$ cat src/rtl/cu_pkg.sv
// Shared unit codes, enable bit positions and pipeline stage records for the compute-unit issue controller.
package cu_pkg;

   localparam int CU_ADDR_W = 4;

   localparam logic [1:0] CU_UNIT_ALU = 2'd0;
   localparam logic [1:0] CU_UNIT_MUL = 2'd1;
   localparam logic [1:0] CU_UNIT_SHF = 2'd2;
   localparam logic [1:0] CU_UNIT_NOP = 2'd3;

   localparam int CU_EN_ALU = 0;
   localparam int CU_EN_MUL = 1;
   localparam int CU_EN_SHF = 2;

   typedef struct packed {
      logic                 valid;
      logic [1:0]           unit;
      logic [CU_ADDR_W-1:0] rx;
      logic [CU_ADDR_W-1:0] ry;
      logic [CU_ADDR_W-1:0] rn;
      logic                 wb;
   } cu_stage_t;

   // Writeback only needs the destination; sources are dropped after issue.
   typedef struct packed {
      logic                 valid;
      logic [1:0]           unit;
      logic [CU_ADDR_W-1:0] rn;
      logic                 wb;
   } cu_wb_stage_t;

   function automatic logic [2:0] cu_unit_onehot(input logic [1:0] unit);
      logic [2:0] oh;
      oh = 3'b000;
      case (unit)
         CU_UNIT_ALU: oh[CU_EN_ALU] = 1'b1;
         CU_UNIT_MUL: oh[CU_EN_MUL] = 1'b1;
         CU_UNIT_SHF: oh[CU_EN_SHF] = 1'b1;
         default:     oh = 3'b000;
      endcase
      return oh;
   endfunction

endpackage

$ cat src/rtl/cu_wport_arb.sv
// Combinational register-file write-port arbiter; compute writeback always wins over bus-connect.
// A pending bus-connect request is acknowledged in the same cycle the port is free, otherwise it waits.
module cu_wport_arb
   import cu_pkg::*;
#(
   parameter int ADDRESS_WIDTH = CU_ADDR_W,
   parameter int SIGNAL_WIDTH  = 3
) (
   input  logic                     rst_i,
   input  cu_wb_stage_t             wb_stage_i,
   input  logic                     bc_req_i,
   input  logic [ADDRESS_WIDTH-1:0] bc_add_i,
   output logic [ADDRESS_WIDTH-1:0] wadd_o,
   output logic [SIGNAL_WIDTH-1:0]  cu_en_o,
   output logic                     bc_en_o,
   output logic                     bc_ack_o
);

   logic cu_wr;

   assign cu_wr = wb_stage_i.valid && wb_stage_i.wb && (wb_stage_i.unit != CU_UNIT_NOP);

   always_comb begin
      wadd_o   = '0;
      cu_en_o  = '0;
      bc_en_o  = 1'b0;
      bc_ack_o = 1'b0;
      if (cu_wr) begin
         wadd_o = wb_stage_i.rn;
         case (wb_stage_i.unit)
            CU_UNIT_ALU: cu_en_o[CU_EN_ALU] = 1'b1;
            CU_UNIT_MUL: cu_en_o[CU_EN_MUL] = 1'b1;
            CU_UNIT_SHF: cu_en_o[CU_EN_SHF] = 1'b1;
            default:     cu_en_o = '0;
         endcase
      end else if (bc_req_i && !rst_i) begin
         // Request is level-held by the bus-connect, so reset must mask it explicitly.
         wadd_o   = bc_add_i;
         bc_en_o  = 1'b1;
         bc_ack_o = 1'b1;
      end
   end

endmodule

$ cat src/rtl/cu_issue_ctrl.sv
// Two-stage compute issue controller: reads/enables one cycle after accept, write select one cycle later.
// Never stalled downstream; with CU_HAZARD_STALL_EN defined, op_ready drops one cycle on a RAW hit against ISS.
module cu_issue_ctrl
   import cu_pkg::*;
#(
   parameter int ADDRESS_WIDTH = CU_ADDR_W,
   parameter int SIGNAL_WIDTH  = 3
) (
   input  logic                     clk,
   input  logic                     reset,
   input  logic                     op_valid,
   output logic                     op_ready,
   input  logic [1:0]               op_unit,
   input  logic [ADDRESS_WIDTH-1:0] op_rx,
   input  logic [ADDRESS_WIDTH-1:0] op_ry,
   input  logic [ADDRESS_WIDTH-1:0] op_rn,
   input  logic                     op_wb,
   input  logic                     bc_wr_req,
   input  logic [ADDRESS_WIDTH-1:0] bc_wr_add,
   output logic                     bc_wr_ack,
   output logic                     cu_alu_en,
   output logic                     cu_mul_en,
   output logic                     cu_shf_en,
   output logic [ADDRESS_WIDTH-1:0] cu_raddx,
   output logic [ADDRESS_WIDTH-1:0] cu_raddy,
   output logic [ADDRESS_WIDTH-1:0] cu_wadd,
   output logic [SIGNAL_WIDTH-1:0]  cu_w_cuEn,
   output logic                     cu_w_bcEn,
   output logic                     busy
);

   cu_stage_t    iss_q, iss_d;
   cu_wb_stage_t wb_q,  wb_d;
   logic         accept;
   logic [2:0]   unit_en;

`ifdef CU_HAZARD_STALL_EN
   logic hazard;

   // Only the ISS occupant can still be in flight when a consumer would read; WB commits this cycle.
   always_comb begin
      hazard = 1'b0;
      if (op_valid && (op_unit != CU_UNIT_NOP) && iss_q.valid && iss_q.wb) begin
         hazard = (op_rx == iss_q.rn) || (op_ry == iss_q.rn);
      end
   end

   assign op_ready = ~reset & ~hazard;
`else
   assign op_ready = ~reset;
`endif

   assign accept = op_valid & op_ready;

   always_comb begin
      iss_d = '0;
      if (accept) begin
         iss_d.valid = 1'b1;
         iss_d.unit  = op_unit;
         iss_d.rx    = op_rx;
         iss_d.ry    = op_ry;
         iss_d.rn    = op_rn;
         iss_d.wb    = op_wb;
      end
      wb_d = '0;
      if (iss_q.valid) begin
         wb_d.valid = 1'b1;
         wb_d.unit  = iss_q.unit;
         wb_d.rn    = iss_q.rn;
         wb_d.wb    = iss_q.wb;
      end
   end

   always_ff @(posedge clk or posedge reset) begin
      if (reset) begin
         iss_q <= '0;
         wb_q  <= '0;
      end else begin
         iss_q <= iss_d;
         wb_q  <= wb_d;
      end
   end

   always_comb begin
      unit_en  = 3'b000;
      cu_raddx = '0;
      cu_raddy = '0;
      if (iss_q.valid) begin
         unit_en  = cu_unit_onehot(iss_q.unit);
         cu_raddx = iss_q.rx;
         cu_raddy = iss_q.ry;
      end
   end

   assign cu_alu_en = unit_en[CU_EN_ALU];
   assign cu_mul_en = unit_en[CU_EN_MUL];
   assign cu_shf_en = unit_en[CU_EN_SHF];
   assign busy      = iss_q.valid | wb_q.valid;

   cu_wport_arb #(
      .ADDRESS_WIDTH (ADDRESS_WIDTH),
      .SIGNAL_WIDTH  (SIGNAL_WIDTH)
   ) u_wport_arb (
      .rst_i      (reset),
      .wb_stage_i (wb_q),
      .bc_req_i   (bc_wr_req),
      .bc_add_i   (bc_wr_add),
      .wadd_o     (cu_wadd),
      .cu_en_o    (cu_w_cuEn),
      .bc_en_o    (cu_w_bcEn),
      .bc_ack_o   (bc_wr_ack)
   );

   a_unit_en_onehot : assert property (@(posedge clk) disable iff (reset)
      $onehot0({cu_shf_en, cu_mul_en, cu_alu_en}));

   a_wport_exclusive : assert property (@(posedge clk) disable iff (reset)
      !((|cu_w_cuEn) && cu_w_bcEn));

endmodule

$ cat config.mk
export PLATFORM = ihp-sg13g2
export DESIGN_NAME = cu_issue_ctrl
export DESIGN_NICKNAME = d
export VERILOG_FILES = /design/src/rtl/cu_pkg.sv /design/src/rtl/cu_wport_arb.sv /design/src/rtl/cu_issue_ctrl.sv
export SDC_FILE = /design/constraint.sdc
export NUM_CORES = 1
export LEC_CHECK = 0
export BUFFER_PORTS_ARGS = -buffer_cell sg13g2_buf_2
export CORE_AREA = 18 18 81 84
export CTS_BUF_LIST = sg13g2_buf_2 sg13g2_buf_4 sg13g2_buf_8
export DETAILED_ROUTE_END_ITERATION = 16
export DIE_AREA = 0 0 99 102
export GPL_ROUTABILITY_DRIVEN = 1
export GPL_TIMING_DRIVEN = 0
export PLACE_DENSITY = 0.77
export REMOVE_ABC_BUFFERS = 1
export SKIP_CTS_REPAIR_TIMING = 1
export SLEW_MARGIN = 30
export SYNTH_ARGS = -nofsm -noshare
export SYNTH_HDL_FRONTEND = slang
export SYNTH_SLANG_ARGS = --single-unit
$ cat constraint.sdc
create_clock -name clk -period 1 [get_ports clk]
set_clock_uncertainty 0.15 [all_clocks]
set_input_delay 0.15 -clock clk [delete_from_list [all_inputs] [get_ports clk]]
set_output_delay 0.15 -clock clk [all_outputs]
set_load 0.05 [all_outputs]
**Yosys cells after proc, flatten, opt, wreduce, memory -nomap -nowiden**

Index checks and enable logic that the tools add are counted.

- Bits in registers: 24
- Output and inout port bits: 22

- Equality and inequality tests: 5
- Bitwise logic cells: 3
- Multiplexer cells: 16
- Reductions and logical operators: 6

Operators by type and width:

| cell | count |
|---|---|
| $mux W16 | 1 |
| $mux W4 | 4 |
| $mux W1 | 8 |
| $mux W8 | 1 |
| $mux W3 | 2 |
| $eq A2 B1 Y1 const B | 2 |
| $eq A2 B2 Y1 const B | 2 |
| $logic_not A2 Y1 | 2 |
| $logic_and A1 B1 Y1 | 3 |
| $ne A2 B2 Y1 const B | 1 |
| $and A1 B1 Y1 | 1 |
| $logic_not A1 Y1 | 1 |
| $not A1 Y1 | 1 |
| $or A1 B1 Y1 | 1 |

**Depth between registers and ports, before layout**

Gate-level depths: netlist of run 1.

- Depth in word-level cells: 4
- Mapped depth: 4
- Mapped depth without buffers: 3

**Modules after synthesis**

Synthesis of run 1 repeated with hierarchy kept, for this count alone.

- Cell total of the unflattened synthesis: 80
- Area total of the unflattened synthesis: 1729.1 um^2

Modules (own cells, without submodules):

| module | area an instance (um^2) | instances | cells an instance |
|---|---|---|---|
| cu_issue_ctrl | 1542.2 | 1 | 64 |
| cu_wport_arb | 186.9 | 1 | 16 |

**Worst setup path before layout of run 1**

Ideal clock, no wire load.

- Path kind: flip-flop to output port
- Start: register wb_q[6] (netlist bit)
- End: output cu_w_bcEn
- Arrival time: 0.959 ns
- Path slack: -0.259 ns
- Stages on the path, launching flop included: 4
- Data required time: 0.700 ns
- Path buffers: 1
- Cell sequence: dfrbpq_1 a21oi_2 nor2b_1 buf_1

- Longest elaborated chain between the ends: 3

RTL lines:

| item | line | RTL |
|---|---|---|
| start, declared | cu_issue_ctrl.sv:33 | `cu_wb_stage_t wb_q, wb_d;` |
| start signal, assigned | cu_issue_ctrl.sv:80 | `wb_q <= wb_d;` |
| $ne A2 B2 Y1 | cu_wport_arb.sv:21 | `assign cu_wr = wb_stage_i.valid && wb_stage_i.wb && (wb_stage_i.unit != CU_UNIT_NOP);` |
| $logic_and A1 B1 Y1 | cu_wport_arb.sv:21 |  |
| $mux W1 | - |  |
| end, declared | cu_issue_ctrl.sv:28 | `output logic cu_w_bcEn,` |

Every way passes these cells.

**Final worst setup path of run 1**

- Start: register wb_q[7] (netlist bit)
- End: output cu_wadd[1]

- Longest elaborated chain between the ends: 3

RTL lines:

| item | line | RTL |
|---|---|---|
| $logic_and A1 B1 Y1 (2 in series) | cu_wport_arb.sv:21 |  |
| $mux W4 | cu_wport_arb.sv:28 | `if (cu_wr) begin` |
| end, declared | cu_issue_ctrl.sv:26 | `output logic [ADDRESS_WIDTH-1:0] cu_wadd,` |

Every way passes these cells.

==> impl_metrics.tcl, run 1 <==
set metrics [dict create \
    status "finished with violations" \
    violations "negative setup slack" \
    grtUsageTotal_pct 4.41 \
    rsz0062_at_grt "yes" \
    p_per_area_nw_per_um2 637 \
    grt_pass1_vias 668 \
    nWellTaps 0 \
    hold_path_class "in -> async" \
    critPathCaptureType "output pin" \
    vdd_drop_max_v 0.0109 \
    core_area_um2 4010 \
    die_area_um2 10100 \
    clock-root-buffer "buf_2" \
    portBuffers 44 \
    drive_above_1_share_pct 41.9 \
    cts_buffers 5 \
    fin_crit_ns 1.22 \
    tightestPinTransition_ns 0.210 \
    whs_ns 0.0830 \
    yosysWarnings 1 \
    drt_wl_total_mm 3.71 \
    syn2layout_area_growth_pct 66.3 \
    maxSlewHeadroom_pct 91.6 \
    fin_area_um2 2890 \
    antenna_found_initial 0 \
    io-pin-count 45 \
    ant_nets 0 \
    vias 765 \
    syn_avg_cell_area_um2 21.5 \
    maxCapViolCount 0 \
    die_y_um 102 \
    first_iter_violations 35 \
    grt_max_degree 9 \
    place_area_um2 2160 \
    overflow 0 \
    max_freq_mhz 822 \
    setup_viol 21 \
    gp_congestion 0.540 \
    leakagePower_nw 104 \
    yosysTopAreaCell "dfrbpq_1" \
    clock_path_buffers 2 \
    fin_cells 155 \
    hold_viol 0 \
    dr.pass1.iters 4 \
    finalMaxSlewViolations 0 \
    worstPathRequired_ns 0.70 \
    insertedDiodeCount 0 \
    path_clk_slew_ns 0.06 \
    metal3_usage_pct 5.80 \
    finalCritPeriodShare_pct 122 \
    die_x_um 99 \
    start_util_pct 43.3 \
    yosysSeqAreaShare_pct 67.6 \
    place_hpwl_mm 2.56 \
    drcViolationCount 0 \
    clock_latency_ns 0.19 \
    synth_cell_types 13 \
    viasPerCell 4.94 \
    use_metal2_pct 12.6 \
    drv_fanout 0 \
    netlist_area_um2 1740 \
    cp_max_fo 6 \
    synth_top_area_share_pct 67.6 \
    critPathArrivalTime_ns 0.92 \
    wl_per_cell_um 23.9 \
    cts_tree "done" \
    setup_slack_ns -0.216 \
    synth_area_leaders "dfrbpq_1 68%, and2_1 18%, mux2_1 4.2%" \
    metal4_usage_pct 0 \
    worstSetupPathType "reg -> out" \
    final_util_pct 72.1 \
    netlist_instances 81 \
    critPathLaunchType "flip-flop" \
    fillers 168 \
    rows 17 \
    clkSinkCount 24 \
    fin_nets 180 \
    top_usage_layer "Metal2" \
    grt_pass1_wl_mm 4.51 \
    dp.cells 130 \
    ys_seq_elements 24 \
    h-tree-depth 2 \
    dp_slack_ns -0.230 \
]
## registers in the layout, indices dropped and copies added (netlist names)
register,count
wb_q,8
iss_q,16
## cell families (layout without fill, tap and decap cells)
kind of cell / after synthesis / count (layout) / share of synthesized area [%]
buf+inv: 7 / 81 / 3.44
simple gates: 45 / 45 / 23.9
compound gates: 1 / 1 / 0.835
mux: 4 / 4 / 4.18
flops: 24 / 24 / 67.6
## path summary, 6_finish.rpt
check / to / slack, ns / start / depth (start not counted)
worst max-delay path: cu_wadd[1] / -0.22 / wb_q[7] / 4
worst min-delay path: iss_q[6] / 0.08 / reset / 2
worst max register to register: wb_q[2] / 0.20 / iss_q[15] / 4
worst min register to register: wb_q[3] / 0.12 / iss_q[3] / 1
max in group asynchronous: iss_q[2] / 0.34 / reset / 3
min in group clk: iss_q[15] / 0.11 / reset / 3
## cell usage after synthesis
cell type  number
or2_1           1
inv_1           4
nor2b_2         2
nor2_1          1
nand2_2         1
nor2b_1         1
a21oi_2         1
buf_8           1
mux2_1          4
dfrbpq_1       24
nor3_1          4
buf_1           2
and2_1         35
## cell type report
class	count	area, µm²	share of cell area [%]
clock buffer	5	45.4	1.57
sequential	24	1180	40.7
timing repair buffer	72	1100	38.0
inverter	4	36.3	1.26
multi-input combinational	50	533	18.5
## through the flow
stage | power, mW | setup TNS [ns]
finish | 1.84 | -2.34
global placement | 1.49 | -3.09
global route | 1.89 | -3.69
floorplan | 1.43 | -3.14
CTS | 1.76 | -4.96
detailed placement | 1.50 | -1.18
## critical path: stages (launching register included)
cell and delay (ns):
dfrbpq_1 0.20, nand2_2 0.07, a21oi_2 0.15, mux2_1 0.21, buf_8 0.10
## power breakdown
part	total, mW	switching (mW)	internal [mW]
clock	0.275	0.175	0.0998
combinational	0.235	0.102	0.133
sequential	1.33	0.00775	1.32
total	1.84	0.284	1.56
## cells in the final DEF (no fill, tap or decap), types with 2 or more instances in the layout
master	synthesis	routed
buf_4	0	6
nor2b_2	2	2
buf_8	1	17
and2_1	35	34
buf_1	2	9
buf_16	0	2
nor3_2	0	4
inv_1	4	2
dfrbpq_1	24	23
buf_2	0	28
mux2_1	4	4
dlygate4sd3_1	0	15
## metal layers
| metal | wire (µm) | up-vias |
|---|---|---|
| Metal4 | 185 | 0 |
| Metal2 | 2230 | 329 |
| Metal3 | 1300 | 18 |
| Metal5 | 0 | - |
| Metal1 | - | 418 |
Note: power is estimated with default switching activity, not from simulation.
==> inputs of run 2 (changes only) <==
--- a/config.mk
+++ b/config.mk
@@ -6,10 +6,10 @@
 export NUM_CORES = 1
 export LEC_CHECK = 0
 export BUFFER_PORTS_ARGS = -buffer_cell sg13g2_buf_2
-export CORE_AREA = 18 18 81 84
+export CORE_AREA = 24 24 87 90
 export CTS_BUF_LIST = sg13g2_buf_2 sg13g2_buf_4 sg13g2_buf_8
 export DETAILED_ROUTE_END_ITERATION = 16
-export DIE_AREA = 0 0 99 102
+export DIE_AREA = 0 0 111 114
 export GPL_ROUTABILITY_DRIVEN = 1
 export GPL_TIMING_DRIVEN = 0
 export PLACE_DENSITY = 0.77
==> impl_metrics.tcl, run 2 (synthesis results as in run 1) <==
set metrics [dict create \
    status "finished with violations" \
    violations "negative setup slack" \
    dr.pass1.iters 4 \
    insertedDiodeCount 0 \
    grt_pass1_wl_mm 4.76 \
    hold_viol 0 \
    top_register "iss_q" \
    setup_slack_ns -0.228 \
    worstSetupPathType "reg -> out" \
    p_per_area_nw_per_um2 630 \
    die_area_um2 12700 \
    cp_max_fo 6 \
    setup_viol 21 \
    finalCritPeriodShare_pct 123 \
    core_area_um2 3800 \
    grt_max_degree 9 \
    critPathCaptureType "output pin" \
    maxCapViolCount 0 \
    critPathTopFamily "flip-flops" \
    drv_fanout 0 \
    finalMaxSlewViolations 0 \
    vias 721 \
    dr_wl_metal3_mm 1.76 \
    gp_congestion 0.552 \
    hold_path_class "in -> reg" \
    h-tree-depth 2 \
    viasPerCell 4.59 \
    maxSlewHeadroom_pct 91.7 \
    slowest_stage "dfrbpq_2" \
    vdd_drop_max_v 0.00255 \
    whs_ns 0.0930 \
    leakagePower_nw 89.2 \
    fillers 148 \
    final_cell_mix "35 x and2_1, 28 x buf_2, 21 x dfrbpq_1" \
    portBuffers 44 \
    clock_path_buffers 2 \
    fin_crit_ns 1.23 \
    die_x_um 111 \
    tightestPinTransition_ns 0.208 \
    top_regs "iss_q x16, wb_q x8" \
    crit_chain "nand2_2 -> a21oi_2 -> mux2_1 -> buf_4" \
    wl_metal2_mm 2.18 \
    largest_register_ffs 16 \
    syn2layout_area_growth_pct 69.6 \
    rsz0062_at_grt "yes" \
    critPathMaxStageDelay_ns 0.21 \
    path_clk_slew_ns 0.07 \
    rows 16 \
    final_util_pct 77.5 \
    layout_commonest_cell "and2_1" \
    place_hpwl_mm 2.79 \
    critPathBufInv 1 \
    clock_latency_ns 0.19 \
    antenna_found_initial 0 \
    clkSinkCount 24 \
    cts_buffers 5 \
    first_iter_violations 32 \
    grtUsageTotal_pct 3.72 \
    wl_metal4_um 14 \
    clock-root-buffer "buf_2" \
    critPathLaunchType "flip-flop" \
    io-pin-count 45 \
    wl_per_cell_um 25.2 \
    nWellTaps 0 \
    max_freq_mhz 815 \
    drt_wl_total_mm 3.95 \
    start_util_pct 45.7 \
    drive_above_1_share_pct 42.0 \
    grt_pass1_vias 678 \
    die_y_um 114 \
    ant_nets 0 \
    worstPathRequired_ns 0.70 \
    cts_tree "done" \
    overflow 0 \
    drcViolationCount 0 \
    critPathArrivalTime_ns 0.93 \
    fin_nets 182 \
]
[run 2: cell count changes in the layout (fill, tap and decap cells not counted)]
cell | before | now
and2_1 | 34 | 35
and2_2 | 1 | 0
buf_1 | 9 | 10
buf_16 | 2 | 3
buf_4 | 6 | 5
buf_8 | 17 | 18
dfrbpq_1 | 23 | 21
dfrbpq_2 | 1 | 3
inv_1 | 2 | 3
inv_2 | 1 | 0
nor2b_1 | 1 | 0
nor2b_2 | 2 | 3
nor3_1 | 0 | 1
nor3_2 | 4 | 3
[run 2: cell type report]
type / instances / area [µm²] / area share [%]
clock buffers: 5 / 45.4 / 1.54
inverters: 4 / 34.5 / 1.17
multi-input cells: 50 / 528 / 17.9
flip-flops and latches: 24 / 1180 / 40.1
repair buffers: 74 / 1160 / 39.3
[run 2: worst register-to-register path, delay by kind of cell, from the launching register on]
family / cells / stage delay, ns
buf+inv: 2 / 0.17
flops: 1 / 0.21
simple gates: 1 / 0.09
[run 2: per-stage QoR]
stage          instance area [µm²]  setup slack [ns]  std cells  power, mW  TNS (ns)
2_1_floorplan                 1700            -0.241         78       1.43     -3.14
3_3_place_gp                  2100            -0.263        122       1.49     -3.11
3_5_place_dp                  2160            -0.204        131       1.50     -1.08
4_1_cts                       2210            -0.436        136       1.76     -4.86
5_1_grt                       2950            -0.276        157       1.91     -3.74
6_report                      2950            -0.228        157       1.86     -2.60
[run 2: final timing paths]
kind / cells after the start / to / slack (ns) / startpoint
worst max-delay path: 4 / cu_wadd[1] / -0.23 / wb_q[7]
worst min-delay path: 3 / iss_q[15] / 0.09 / reset
worst max register to register: 3 / wb_q[5] / 0.28 / iss_q[15]
worst min register to register: 1 / wb_q[3] / 0.12 / iss_q[3]
max in group asynchronous: 4 / iss_q[7] / 0.29 / reset
min in group asynchronous: 4 / iss_q[15] / 0.27 / reset
[run 2: report_power, final]
group	switching (mW)	internal, mW
logic	0.103	0.146
clock network	0.174	0.0999
registers	0.00790	1.32
total	0.286	1.57
[run 2: per-layer routing]
metal	global-route usage, %	part of all wire (%)
Metal2	8.56	55
Metal3	6.56	44
Metal4	0	0.35
Metal5	0	0
